## config.mk

```make
export PLATFORM = ihp-sg13g2
export DESIGN_NAME = day_month_counter
export DESIGN_NICKNAME = d
export VERILOG_FILES = /design/src/rtl/calendar_pkg.sv /design/src/rtl/leap_year_detect.sv /design/src/rtl/day_month_counter.sv
export SDC_FILE = /design/constraint.sdc
export NUM_CORES = 1
export LEC_CHECK = 0
export ABC_CLOCK_PERIOD_IN_PS = 3900
export BUFFER_PORTS_ARGS = -buffer_cell sg13g2_buf_4
export CAP_MARGIN = 20
export CORE_ASPECT_RATIO = 0.9
export CORE_MARGIN = 20
export CORE_UTILIZATION = 40
export DETAILED_ROUTE_END_ITERATION = 12
export PLACE_DENSITY_LB_ADDON = 0.08
export RECOVER_POWER = 100
export SLEW_MARGIN = 25
export SYNTH_ARGS = -nofsm -noshare
export SYNTH_HDL_FRONTEND = slang
export SYNTH_SLANG_ARGS = --single-unit
```

## constraint.sdc

```tcl
create_clock -name clk -period 3.9 [get_ports clk]
set_input_delay 0.195 -clock clk [delete_from_list [all_inputs] [get_ports clk]]
set_output_delay 0.195 -clock clk [all_outputs]
set_load 0.02 [all_outputs]
```

## src/rtl/calendar_pkg.sv

```systemverilog
// Shared calendar definitions: field widths, month ids,
// year range and month-length helpers.
package calendar_pkg;

  localparam int DAY_W   = 5;
  localparam int MONTH_W = 4;
  localparam int YEAR_W  = 12;

  localparam int BASE_YEAR = 2025;
  localparam int MAX_YEAR  = 3025;

  localparam logic [MONTH_W-1:0] JAN = 4'd1;
  localparam logic [MONTH_W-1:0] FEB = 4'd2;
  localparam logic [MONTH_W-1:0] MAR = 4'd3;
  localparam logic [MONTH_W-1:0] APR = 4'd4;
  localparam logic [MONTH_W-1:0] MAY = 4'd5;
  localparam logic [MONTH_W-1:0] JUN = 4'd6;
  localparam logic [MONTH_W-1:0] JUL = 4'd7;
  localparam logic [MONTH_W-1:0] AUG = 4'd8;
  localparam logic [MONTH_W-1:0] SEP = 4'd9;
  localparam logic [MONTH_W-1:0] OCT = 4'd10;
  localparam logic [MONTH_W-1:0] NOV = 4'd11;
  localparam logic [MONTH_W-1:0] DEC = 4'd12;

  function automatic logic is_30_day(
    input logic [MONTH_W-1:0] m
  );
    return m inside {APR, JUN, SEP, NOV};
  endfunction

  function automatic logic [DAY_W-1:0] month_len(
    input logic [MONTH_W-1:0] m,
    input logic               leap
  );
    if (m == FEB)
      return leap ? 5'd29 : 5'd28;
    if (is_30_day(m))
      return 5'd30;
    return 5'd31;
  endfunction

endpackage

```

## src/rtl/leap_year_detect.sv

```systemverilog
// Gregorian leap-year test on a binary year:
// div by 4 and not by 100, or div by 400.
module leap_year_detect #(
  parameter int YEAR_W = 12
) (
  input  logic [YEAR_W-1:0] year_count,
  output logic              is_leap
);

  logic div4;
  logic div100;
  logic div400;

  // constant-divisor remainders feed the leap rule
  always_comb begin
    div4    = (year_count % YEAR_W'(4))   == '0;
    div100  = (year_count % YEAR_W'(100)) == '0;
    div400  = (year_count % YEAR_W'(400)) == '0;
    is_leap = (div4 && !div100) || div400;
  end

endmodule

```

## src/rtl/day_month_counter.sv

```systemverilog
// Day-of-month / month stage of the calendar chain,
// with manual set and month-roll carry to the year stage.
module day_month_counter #(
  parameter int YEAR_W = 12
) (
  input  logic              clk,
  input  logic              rst,
  input  logic              carry_in_day,
  input  logic              ctrl_set,
  input  logic              field_sel,
  input  logic              inc,
  input  logic              dec,
  input  logic [YEAR_W-1:0] year_count,
  output logic [4:0]        day_count,
  output logic [3:0]        month_count,
  output logic [4:0]        days_in_month,
  output logic              carry_out_month
);

  import calendar_pkg::*;

  logic               is_leap;
  logic [DAY_W-1:0]   day_n;
  logic [MONTH_W-1:0] month_n;
  logic               carry_n;
  logic [MONTH_W-1:0] month_set;
  logic [DAY_W-1:0]   set_len;
  logic               set_step;

  leap_year_detect #(
    .YEAR_W (YEAR_W)
  ) u_leap (
    .year_count (year_count),
    .is_leap    (is_leap)
  );

  assign days_in_month = month_len(month_count, is_leap);
  assign set_step      = ctrl_set && (inc || dec);

  // month target of a manual step and its length
  always_comb begin
    month_set = month_count;
    if (inc)
      month_set = (month_count >= DEC) ? JAN
                : month_count + 4'd1;
    else
      month_set = (month_count <= JAN) ? DEC
                : month_count - 4'd1;
    set_len = month_len(month_set, is_leap);
  end

  // next state: set step, then day tick, then clamp
  always_comb begin
    day_n   = day_count;
    month_n = month_count;
    carry_n = 1'b0;
    if (set_step) begin
      if (!field_sel) begin
        if (inc)
          day_n = (day_count >= days_in_month) ? 5'd1
                : day_count + 5'd1;
        else
          day_n = (day_count <= 5'd1) ? days_in_month
                : day_count - 5'd1;
      end else begin
        month_n = month_set;
        day_n   = (day_count > set_len) ? set_len
                : day_count;
      end
    end else if (!ctrl_set && carry_in_day) begin
      if (day_count < days_in_month) begin
        day_n = day_count + 5'd1;
      end else begin
        day_n = 5'd1;
        if (month_count >= DEC) begin
          month_n = JAN;
          carry_n = 1'b1;
        end else begin
          month_n = month_count + 4'd1;
        end
      end
    end else if (day_count > days_in_month) begin
      day_n = days_in_month;
    end
  end

  // state register with synchronous reset
  always_ff @(posedge clk) begin
    if (rst) begin
      day_count       <= 5'd1;
      month_count     <= JAN;
      carry_out_month <= 1'b0;
    end else begin
      day_count       <= day_n;
      month_count     <= month_n;
      carry_out_month <= carry_n;
    end
  end

endmodule
```

; ---- Word level (Yosys, flattened, before mapping)
; Index checks and enable logic that the tools add are counted.
[word_totals]
latch_bits = 0
romBits = 0
mem_count = 0
inputBits = 19
regBits = 10
wordCells = 79
out_inout_bits = 15
ramBits = 0
[op_classes]
n_addsub = 4
magnitude_cmp = 7
mux = 32
eq_ne = 13
bitwise = 1
div_mod_pow = 2
reduce_logical = 17
mul = 0
shifts = 0
[ops]
columns = cell, n
row1 = 5-bit two-way mux, 17
row2 = 12-bit zero test, 3
row3 = 4-bit two-way mux, 7
row4 = 4-bit by 3-bit equality test with 1-bit output (second input constant), 4
row5 = 4-bit equality test (second input constant), 4
row6 = 12-bit by 7-bit modulo with 12-bit output (second input constant), 1
row7 = 12-bit by 9-bit modulo with 12-bit output (second input constant), 1
row8 = 5-bit greater-than comparator, 2
row9 = 4-bit by 2-bit equality test with 1-bit output (second input constant), 2
row10 = 1-bit two-way mux, 8
row11 = 4-bit nonzero test, 2
row12 = 5-bit by 1-bit adder with 5-bit output (second input constant), 1
row13 = 5-bit greater-or-equal comparator, 1
row14 = 5-bit by 1-bit <= comparator with 1-bit output (second input constant), 1
row15 = 5-bit < comparator, 1
row16 = 5-bit by 1-bit subtractor with 5-bit output (second input constant), 1
row17 = 4-bit by 1-bit adder with 4-bit output (second input constant), 1
row18 = 4-bit greater-or-equal comparator (second input constant), 1
row19 = 4-bit by 1-bit <= comparator with 1-bit output (second input constant), 1
row20 = 2-bit != test (second input constant), 2
row21 = 4-bit OR reduction, 1
row22 = 4-bit by 1-bit subtractor with 4-bit output (second input constant), 1
row23 = 1-bit logical AND, 3
row24 = 3-bit by 2-bit != test with 1-bit output (second input constant), 1
row25 = other kinds (7), 9

; ---- Logic depth before layout (Yosys ltp)
; Gate-level depths: netlist (run 1).
[logic_depth]
ltp_word = 15
depth_mapped = 14

; ---- By module
; A second synthesis (run 1) with hierarchy kept.
[unflattened]
hier_cells = 317
area_unflattened_um2 = 3539.7
[by_module_without_submodules]
columns = mod, area_each_um2, instances, seq_area_each_um2, cells_each
row1 = day_month_counter, 2075.6, 1, 489.9, 173
row2 = leap_year_detect, 1464.1, 1, 0.0, 144

; ---- Least setup slack after synthesis (run 1)
; Ideal clock, no wire load.
[synth_timing]
path_type = input to register
startpoint = input year_count[7]
endpoint = register day_count[0]
required_ns = 3.778
arrival_ns = 2.102
path_buffers = 1
path_slack_ns = 1.676
stages = 12
cell_sequence = buf_16 > nor4_2 > or3_1 > a221oi_1 > or4_1 > nand3_1 > or2_1 > and3_1 > nor4_2 > nand3_1 > a221oi_1 > mux2_1
[synth_via]
elab_chain_len = 15
word_cells_on_any_way = 32
classes_between = div (2) / order compare (4) / eq/ne (1) / mux (18) / reduce/logical (7)
[synth_rtl]
columns = item, line_no
row1 = start: declaration, day_month_counter.sv:13  ; input logic [YEAR_W-1:0] year_count,
row2 = 12-bit by 7-bit modulo with 12-bit output, leap_year_detect.sv:17  ; div100 = (year_count % YEAR_W'(100)) == '0;
row3 = 12-bit zero test, leap_year_detect.sv:17
row4 = 1-bit zero test, leap_year_detect.sv:19  ; is_leap = (div4 && !div100) || div400;
row5 = 1-bit logical AND, leap_year_detect.sv:19
row6 = 1-bit logical OR *, leap_year_detect.sv:19
row7 = 1-bit two-way mux *, calendar_pkg.sv:36  ; return leap ? 5'd29 : 5'd28;
row8 = 5-bit two-way mux, calendar_pkg.sv:35  ; if (m == FEB)
row9 = 5-bit two-way mux, calendar_pkg.sv:37  ; if (is_30_day(m))
row10 = 5-bit two-way mux, calendar_pkg.sv:39  ; return 5'd31;
row11 = 5-bit two-way mux, calendar_pkg.sv:37
row12 = 5-bit greater-or-equal comparator, day_month_counter.sv:60  ; day_n = (day_count >= days_in_month) ? 5'd1
row13 = 5-bit two-way mux, day_month_counter.sv:60
row14 = 5-bit two-way mux, day_month_counter.sv:59  ; if (inc)
row15 = 5-bit two-way mux, day_month_counter.sv:58  ; if (!field_sel) begin
row16 = 5-bit two-way mux, day_month_counter.sv:57  ; if (set_step) begin
row17 = end signal: assignment, day_month_counter.sv:94  ; day_count <= day_n;
row18 = end: declaration, day_month_counter.sv:14  ; output logic [4:0] day_count,
; Every way passes the cells marked *; elsewhere a longest branch is shown, timed or not. The select of a mux whose other input is x is not followed.
; A chain may end at the register's enable or synchronous reset.

; ---- Worst setup path in the final report (run 1)
; Same ends and word-level chain as after synthesis.

==> impl_metrics.yaml, run 1 <==
grt:
  grt_antenna_before_repair: 0
  maximum_number_of_pins_on_one_net_before_global_route_repair: 9
  grt_util_all_layers_pct: 5.75
  vias_in_the_first_global_route: 2292
  grt_pass1_wl_um: 12900
  globalRouteOverflowTotal: 0
run_status:
  run_status: "complete, no violations"
floorplanning:
  die-width_um: 142
  tapCellCount: 0
  floorplan.core_area_mm2: 0.00881
  design.die.area_mm2: 0.0186
  floorplan.rows: 23
  die_h_um: 131
  ios: 34
  initial_utilization_pct: 42.2
power:
  powerDensity_mw_per_mm2: 88.0
  cellLeakagePower_uw: 0.314
  worst_voltage_drop_across_the_vdd_grid_v: 0.000777
critical_path:
  r2r.worst_path.cells: 12
  r2r_start: "month_count[0]"
  crit_path_required_time_ns: 3.95
  flop_to_flop_setup_slack_ns: 1.75
  rr_endpoint: "day_count[0]"
  crit_fanout: 8
  critical_path.endpoint_type: "flip-flop"
  type_of_the_worst_setup_path: "in -> reg"
  critical_path_arrival_ns: 2.99
  worst_setup_path_start_kind: "input port"
layout:
  drive_above_1_share_pct: 8.65
  areaGrowthSynthToFinish_pct: 6.25
  antenna_cells: 0
  final_util_pct: 44.8
  post_layout_inst_area_mm2: 0.00395
  final.fill_count: 587
  finalNetCount: 391
clock_network:
  post_cts_resize_count: 0
  hold_buffers: 0
  cts.path.max_buffers: 2
  h-tree-depth: 1
  cts_root_buf: "buf_4"
  clk_pin_slew_worst_paths_ns: 0.04
  cts_buffers: 3
  insertion_delay_ns: 0.17
  cts.sink_count: 10
  post-cts-setup-buffers: 0
  cts_tree: "done"
synthesis:
  synth_warnings: 1
  synth.distinct_cells: 38
  synth_cells: 323
  ys_seq_elements: 10
  synth_seq_area_share_pct: 13.2
  synthesis.area_per_instance_um2: 11.5
  synth_flop_cell: "dfrbpq_1"
  post_synthesis_instance_area_mm2: 0.00371
timing:
  rsz0062_at_grt: "no"
  worst-slew-pin-transition_ns: 0.458
  finalMaxSlewViolations: 0
  timing.setup.tns_ns: 0
  period_needed_ns: 2.94
  setup_viol_count_final: 0
  fanout_violations: 0
  finClkSkew_ns: 0.000750
  min_period_over_period_pct: 75.3
  timing.final.ws_setup_ns: 0.963
  hold_viol_final: 0
  max_clock_freq_ghz: 0.340
  timing.slew.headroom_pct: 81.7
placement:
  placer_congestion: 0.499
  io_buffers: 30
  detailedPlace.worstSlack_ns: 1.05
  dpl-instance-area_mm2: 0.00401
  dp_hpwl_um: 6460
drt:
  via_count: 2291
  postRouteWirelength_um: 7850
  postRouteAntennaNets: 0
  routed_via_density: 6.19
  detail_route.iter0.violations: 130
  drc: 0
  wl_cell_um: 21.2
  drt-pass1-iter-count: 4
worst_hold_path:
  worstHoldEndpoint: "carry_out_month"
  min-delay-start: "rst"
  hold_removal_path_class: "in -> reg"
  whs_path_depth: 2
flow_run:
  cap_viol_max_count: 0
[synth_stat cells (all sizes together), types with 10 or more instances]
library cell,number,area [µm²]
mux2,10,187
nor2,44,327
a21oi,29,269
inv,16,88.9
nor2b,11,99.8
or2,18,169
dfrbpq,10,490
a221oi,12,174
nor3,12,116
buf,23,405
o21ai,47,426
nand2,20,145
nand3,10,90.7
[critical path, stage by stage]
cell and delay [ns]:
dlygate4sd2_1 0.19, buf_1 0.16, nor4_1 0.11, or3_1 0.18, a221oi_1 0.38, or4_1 0.17, nand3_1 0.19, or2_1 0.18
and3_1 0.10, nor4_1 0.20, nand3_1 0.24, a221oi_1 0.45, mux2_1 0.25
[sequential cells by signal, summed over array words and instances (netlist names)]
signal / cells
month_count: 4
carry_out_month: 1
day_count: 5
[worst max path at each step]
stage	from	endpoint	depth (start not counted)
after detailed placement	year_count[7]	day_count[0]	13
after CTS	year_count[7]	day_count[0]	13
final	year_count[7]	day_count[0]	13
after floorplan	year_count[7]	day_count[0]	12
after global placement	year_count[9]	day_count[0]	14
after global routing	year_count[7]	day_count[4]	14
[report_power, final]
group          internal, µW  switching, µW  total (µW)
clock network          28.2           23.0        51.5
registers               142           4.05         146
logic                  63.3           86.7         150
total                   233            114         347
[cell families after synthesis]
| kind of cell | after synthesis | share of synthesized area, % |
|---|---|---|
| other | 1 | 0.195 |
| buffers and inverters | 39 | 13.3 |
| AO/OA/AOI/OAI | 104 | 28.5 |
| XOR/XNOR | 9 | 3.52 |
| AND/OR/NAND/NOR | 150 | 36.3 |
| multiplexers | 10 | 5.03 |
| flip-flops | 10 | 13.2 |
[metal layers]
layer	wire [µm]	track usage, %	vias up	share of wire [%]
Metal5	0	0	-	0
Metal4	104	0	0	1.3
Metal3	4120	11.0	34	52
Metal2	3630	12.0	1038	46
Metal1	-	-	1219	-
[cell type report]
cell class | count | area [µm²] | share of cell area (%)
multi-input combinational | 273 | 2700 | 68.4
timing repair buffer | 55 | 530 | 13.4
sequential | 10 | 490 | 12.4
tie | 13 | 94.3 | 2.39
inverter | 16 | 88.9 | 2.25
clock buffer | 3 | 43.5 | 1.10
[stage by stage]
stage	std cells	hold WS, ns	power [µW]
finish	370	0.198	347
global route	370	0.194	371
CTS	370	0.194	353
detailed placement	367	0.362	300
global placement	367	0.356	302
floorplan	335	0.305	269
[cell usage in the layout (no fill, tap or decap), types with 2 or more instances in the layout]
cell type,instances
nor2b_1,11
nor3_1,11
mux2_2,3
buf_1,37
xnor2_1,8
nor2_2,2
dfrbpq_1,10
a21oi_1,28
mux2_1,7
inv_1,15
nand2b_1,8
buf_4,20
o21ai_1,47
nand3_1,10
or3_1,3
or4_1,3
tiehi,13
or2_1,15
nand4_1,2
a21o_1,8
nor2_1,42
nor4_1,5
nand3b_1,3
a22oi_1,8
nand2_1,20
a221oi_1,12
or2_2,3
and2_1,9
Note: power is estimated with default switching activity, not from simulation.
==> run 2: changes to the inputs <==
--- a/config.mk
+++ b/config.mk
@@ -5,7 +5,7 @@
 export SDC_FILE = /design/constraint.sdc
 export NUM_CORES = 1
 export LEC_CHECK = 0
-export ABC_CLOCK_PERIOD_IN_PS = 3900
+export ABC_CLOCK_PERIOD_IN_PS = 3000
 export BUFFER_PORTS_ARGS = -buffer_cell sg13g2_buf_4
 export CAP_MARGIN = 20
 export CORE_ASPECT_RATIO = 0.9
==> constraint.sdc (replaced) <==
create_clock -name clk -period 3 [get_ports clk]
set_input_delay 0.15 -clock clk [delete_from_list [all_inputs] [get_ports clk]]
set_output_delay 0.15 -clock clk [all_outputs]
set_load 0.02 [all_outputs]
==> impl_metrics.yaml, run 2 (synthesis results as in run 1) <==
drt:
  metal2Wirelength_um: 3780
  drc: 0
  detail_route.iter0.violations: 98
  wire_length_on_metal3_um: 4220
  routed_via_density: 6.23
  drt-pass1-iter-count: 4
  postRouteWirelength_um: 8080
  postRouteAntennaNets: 0
  wl_cell_um: 21.9
  via_count: 2298
  detailroute.wirelength.metal4_um: 79
clock_network:
  post-cts-setup-buffers: 0
  cts_root_buf: "buf_4"
  clk_pin_slew_worst_paths_ns: 0.04
  post_cts_resize_count: 0
  insertion_delay_ns: 0.17
  cts.path.max_buffers: 2
  hold_buffers: 0
  h-tree-depth: 1
  cts_tree: "done"
  cts_buffers: 3
  cts.sink_count: 10
placement:
  placer_congestion: 0.499
  dp_hpwl_um: 6580
  io_buffers: 30
layout:
  mostFrequentLayoutCells: "47 x o21ai_1, 42 x nor2_1, 36 x buf_1"
  drive_above_1_share_pct: 9.21
  largest_register: "day_count"
  areaGrowthSynthToFinish_pct: 6.35
  mostFrequentLayoutCell: "o21ai_1"
  finalNetCount: 390
  final.fill_count: 621
  biggestRegsByFlops: "day_count: 5 flops, month_count: 4 flops, carry_out_month: 1 flops"
  antenna_cells: 0
  largest_register_ff_count: 5
floorplanning:
  die-width_um: 142
  initial_utilization_pct: 42.2
  floorplan.rows: 23
  tapCellCount: 0
  floorplan.core_area_mm2: 0.00881
  ios: 34
  die_h_um: 131
  design.die.area_mm2: 0.0186
timing:
  worst-slew-pin-transition_ns: 0.468
  hold_viol_final: 0
  timing.setup.tns_ns: 0
  min_period_over_period_pct: 87.2
  setup_viol_count_final: 0
  finalMaxSlewViolations: 0
  finClkSkew_ns: 0.000793
  fanout_violations: 0
  timing.slew.headroom_pct: 81.3
  period_needed_ns: 2.62
  max_clock_freq_ghz: 0.382
  rsz0062_at_grt: "no"
critical_path:
  critical_path_arrival_ns: 2.67
  cp_cell_sequence: "buf_4 -> buf_1 -> nand3b_1 -> or2_1 -> a21oi_1 -> or4_1 -> nand3_1 -> or2_1 -> and3_1 -> nor4_1 -> nand3_1 -> a221oi_1 -> mux2_1"
  timing.critical_path.buf_inv: 2
  worst_setup_path_start_kind: "input port"
  crit_fanout: 7
  crit_path_required_time_ns: 3.06
  r2r_start: "month_count[3]"
  path_delay_family: "simple AND/OR/NAND/NOR gates"
  type_of_the_worst_setup_path: "in -> reg"
  critical-path-max-stage-delay_ns: 0.45
  r2r.worst_path.cells: 10
  crit_slowest_cell: "a221oi_1"
  rr_endpoint: "day_count[0]"
  critical_path.endpoint_type: "flip-flop"
  flop_to_flop_setup_slack_ns: 0.88
flow_run:
  cap_viol_max_count: 0
grt:
  grt_pass1_wl_um: 13400
  grt_antenna_before_repair: 0
  vias_in_the_first_global_route: 2413
  maximum_number_of_pins_on_one_net_before_global_route_repair: 9
  grt_util_all_layers_pct: 5.97
  globalRouteOverflowTotal: 0
run_status:
  run_status: "complete, no violations"
worst_hold_path:
  hold_removal_path_class: "in -> reg"
  min-delay-start: "rst"
  worstHoldEndpoint: "carry_out_month"
  whs_path_depth: 2
power:
  worst_voltage_drop_across_the_vdd_grid_v: 0.000931
  design_power_total_uw: 454
  powerDensity_mw_per_mm2: 115
  cellLeakagePower_uw: 0.307
[run 2: cell count changes in the layout (fill, tap and decap cells not counted), sizes merged]
cell | previous run | this run
dlygate4sd2 | 1 | 0
[run 2: worst max-delay path by stage]
stage	startpoint	to	slack (ns)	depth (start not counted)
2_1_floorplan	year_count[7]	day_count[0]	0.82	12
3_3_place_gp	year_count[7]	day_count[0]	0.36	14
3_5_place_dp	year_count[9]	day_count[0]	0.30	13
4_1_cts	year_count[9]	day_count[0]	0.48	13
5_1_grt	year_count[9]	day_count[4]	0.12	14
6_report	year_count[9]	day_count[0]	0.38	13
[run 2: per-layer routing]
metal,vias to the layer above,part of all wire (%),track usage (%)
Metal4,0,0.98,0
Metal3,26,52,11.3
Metal2,1057,47,12.6
Metal1,1215,-,-
Metal5,-,0,0
[run 2: final cells by class]
type / count / area, µm² / area share (%)
sequential: 10 / 490 / 12.4
multi-input combinational: 273 / 2710 / 68.6
inverter: 16 / 88.9 / 2.25
timing repair buffer: 54 / 523 / 13.2
clock buffer: 3 / 43.5 / 1.10
tie: 13 / 94.3 / 2.39
[run 2: worst register-to-register path: stages, from the launching register on]
cell      delay, ns
dfrbpq_1       0.23
buf_1          0.13
or2_1          0.15
nor3_1         0.35
nand2_1        0.12
o21ai_1        0.06
nor2b_1        0.12
o21ai_1        0.08
or2_2          0.14
a221oi_1       0.39
mux2_1         0.25
[run 2: stage by stage]
step	std cells	hold slack (ns)	setup WS, ns	utilization [%]	instance area [µm²]
global placement	366	0.313	0.358	45.5	4010
detailed placement	366	0.313	0.299	45.5	4010
global route	369	0.132	0.118	44.9	3950
floorplan	335	0.260	0.821	-	3800
CTS	369	0.131	0.483	46.0	4050
finish	369	0.133	0.383	44.9	3950
[run 2: report_power, final]
| group | internal [µW] | switching (µW) | total [µW] |
|---|---|---|---|
| combinational | 82.7 | 114 | 197 |
| clock | 36.7 | 31.1 | 68.1 |
| sequential | 184 | 4.28 | 189 |
| total | 304 | 150 | 454 |
==> run 3: changes to the inputs <==
--- a/config.mk
+++ b/config.mk
@@ -17,4 +17,5 @@
 export SLEW_MARGIN = 25
 export SYNTH_ARGS = -nofsm -noshare
 export SYNTH_HDL_FRONTEND = slang
+export SYNTH_HIERARCHICAL = 1
 export SYNTH_SLANG_ARGS = --single-unit
==> impl_metrics.yaml, run 3 <==
placement:
  io_buffers: 30
  placer_congestion: 0.491
  dp_hpwl_um: 6510
synthesis:
  post_synth_most_frequent_cells: "43 x o21ai_1, 30 x nor2_1, 24 x nand2_1"
  ys_seq_elements: 10
  synth_flop_cell: "dfrbpq_1"
  synth_cells: 317
  netlist_top_cells_area: "dfrbpq_1 14%, o21ai_1 11%, a221oi_1 6.6%"
  post-synth-top-count-cell: "o21ai_1"
  synth_area_leader_cell: "dfrbpq_1"
  synth_seq_area_share_pct: 13.8
  synthesis.area_per_instance_um2: 11.2
  post_synthesis_instance_area_mm2: 0.00354
  synth_warnings: 4
  netlist.area_leader.share_pct: 13.8
  synth.distinct_cells: 36
floorplanning:
  floorplan.rows: 22
  die-width_um: 139
  tapCellCount: 0
  floorplan.core_area_mm2: 0.00822
  die_h_um: 129
  initial_utilization_pct: 43.0
  ios: 34
  design.die.area_mm2: 0.0180
grt:
  globalRouteOverflowTotal: 0
  grt_util_all_layers_pct: 5.99
  vias_in_the_first_global_route: 2210
  maximum_number_of_pins_on_one_net_before_global_route_repair: 9
  grt_pass1_wl_um: 12800
  grt_antenna_before_repair: 0
critical_path:
  crit_path_required_time_ns: 3.02
  type_of_the_worst_setup_path: "in -> reg"
  crit_fanout: 8
  worst_setup_path_start_kind: "input port"
  critical_path.endpoint_type: "flip-flop"
  critical_path_arrival_ns: 2.59
  r2r.worst_path.cells: 7
worst_hold_path:
  hold_removal_path_class: "in -> reg"
  whs_path_depth: 2
layout:
  mostFrequentLayoutCell: "o21ai_1"
  largest_register_ff_count: 5
  biggestRegsByFlops: "day_count: 5 flops, month_count: 4 flops, carry_out_month: 1 flops"
  largest_register: "day_count"
  final_util_pct: 47.2
  final.fill_count: 558
  antenna_cells: 0
  finalNetCount: 383
  drive_above_1_share_pct: 9.67
  mostFrequentLayoutCells: "43 x o21ai_1, 33 x buf_1, 30 x nor2_1"
  areaGrowthSynthToFinish_pct: 9.64
clock_network:
  post-cts-setup-buffers: 0
  cts.sink_count: 10
  cts_buffers: 3
  cts_root_buf: "buf_4"
  post_cts_resize_count: 0
  cts_tree: "done"
  h-tree-depth: 1
  hold_buffers: 0
  clk_pin_slew_worst_paths_ns: 0.04
  cts.path.max_buffers: 2
  insertion_delay_ns: 0.17
timing:
  max_clock_freq_ghz: 0.389
  timing.setup.tns_ns: 0
  fanout_violations: 0
  finClkSkew_ns: 0.00232
  hold_viol_final: 0
  min_period_over_period_pct: 85.7
  period_needed_ns: 2.57
  worst-slew-pin-transition_ns: 0.372
  timing.slew.headroom_pct: 85.2
  finalMaxSlewViolations: 0
  rsz0062_at_grt: "no"
  setup_viol_count_final: 0
drt:
  detail_route.iter0.violations: 146
  detailroute.wirelength.metal4_um: 283
  drt-pass1-iter-count: 5
  drc: 0
  via_count: 2272
  postRouteWirelength_um: 7800
  wl_cell_um: 21.6
  routed_via_density: 6.28
  postRouteAntennaNets: 0
  wire_length_on_metal3_um: 3540
  metal2Wirelength_um: 3980
power:
  powerDensity_mw_per_mm2: 122
  cellLeakagePower_uw: 0.279
  worst_voltage_drop_across_the_vdd_grid_v: 0.00121
run_status:
  run_status: "complete, no violations"
flow_run:
  cap_viol_max_count: 0
-- run 3: layout make-up --
type | instances | area [µm²] | share of cell area, %
multi-input combinational | 265 | 2630 | 67.6
timing repair buffer | 52 | 515 | 13.3
sequential | 10 | 490 | 12.6
inverter | 19 | 112 | 2.90
tie | 13 | 94.3 | 2.43
clock buffer | 3 | 43.5 | 1.12
-- run 3: logic make-up (layout without fill, tap and decap cells) --
| group | count (synthesis) | after routing | synth area share [%] |
|---|---|---|---|
| AO/OA/AOI/OAI | 93 | 93 | 27.8 |
| XOR/XNOR | 5 | 5 | 2.05 |
| buffers and inverters | 41 | 74 | 11.7 |
| flip-flops | 10 | 10 | 13.8 |
| multiplexers | 7 | 7 | 3.59 |
| other | 1 | 13 | 0.205 |
| AND/OR/NAND/NOR | 160 | 160 | 40.9 |
-- run 3: layer usage --
metal | GRT usage [%] | up-vias | part of all wire [%]
Metal4 | 0 | 0 | 3.6
Metal2 | 15.4 | 1012 | 51
Metal1 | - | 1202 | -
Metal3 | 9.43 | 58 | 45
Metal5 | 0 | - | 0
-- run 3: path summary, 6_finish.rpt --
| kind | start | end | slack (ns) |
|---|---|---|---|
| max | year_count[11] | day_count[3] | 0.43 |
| min | rst | month_count[1] | 0.13 |
| max reg2reg | month_count[2] | day_count[3] | 1.40 |
| min reg2reg | month_count[2] | month_count[2] | 0.41 |
-- run 3: worst max-delay path, cell delays in order --
cell	delay (ns)
buf_4	0.08
buf_1	0.15
nor2b_2	0.13
a221oi_1	0.34
nand3_1	0.18
a221oi_1	0.23
nor3_1	0.09
o21ai_1	0.13
and2_1	0.11
nor4_1	0.04
o21ai_1	0.15
nor2b_1	0.07
o21ai_1	0.15
a221oi_1	0.13
nor2_1	0.21
nand3_1	0.11
a221oi_1	0.15
-- run 3: per-stage QoR --
stage	cells	power (µW)	setup slack, ns	area [µm²]	hold WS [ns]
finish	362	472	0.428	3880	0.132
global route	362	500	0.181	3880	0.137
CTS	362	478	0.456	3960	0.132
detailed placement	359	414	0.282	3920	0.310
global placement	359	416	0.323	3920	0.312
floorplan	329	362	0.821	3630	0.203
-- run 3: where the power goes --
group	switching [µW]	total, µW	internal [µW]
combinational	122	210	87.7
clock	28.4	65.2	36.7
sequential	8.37	197	189
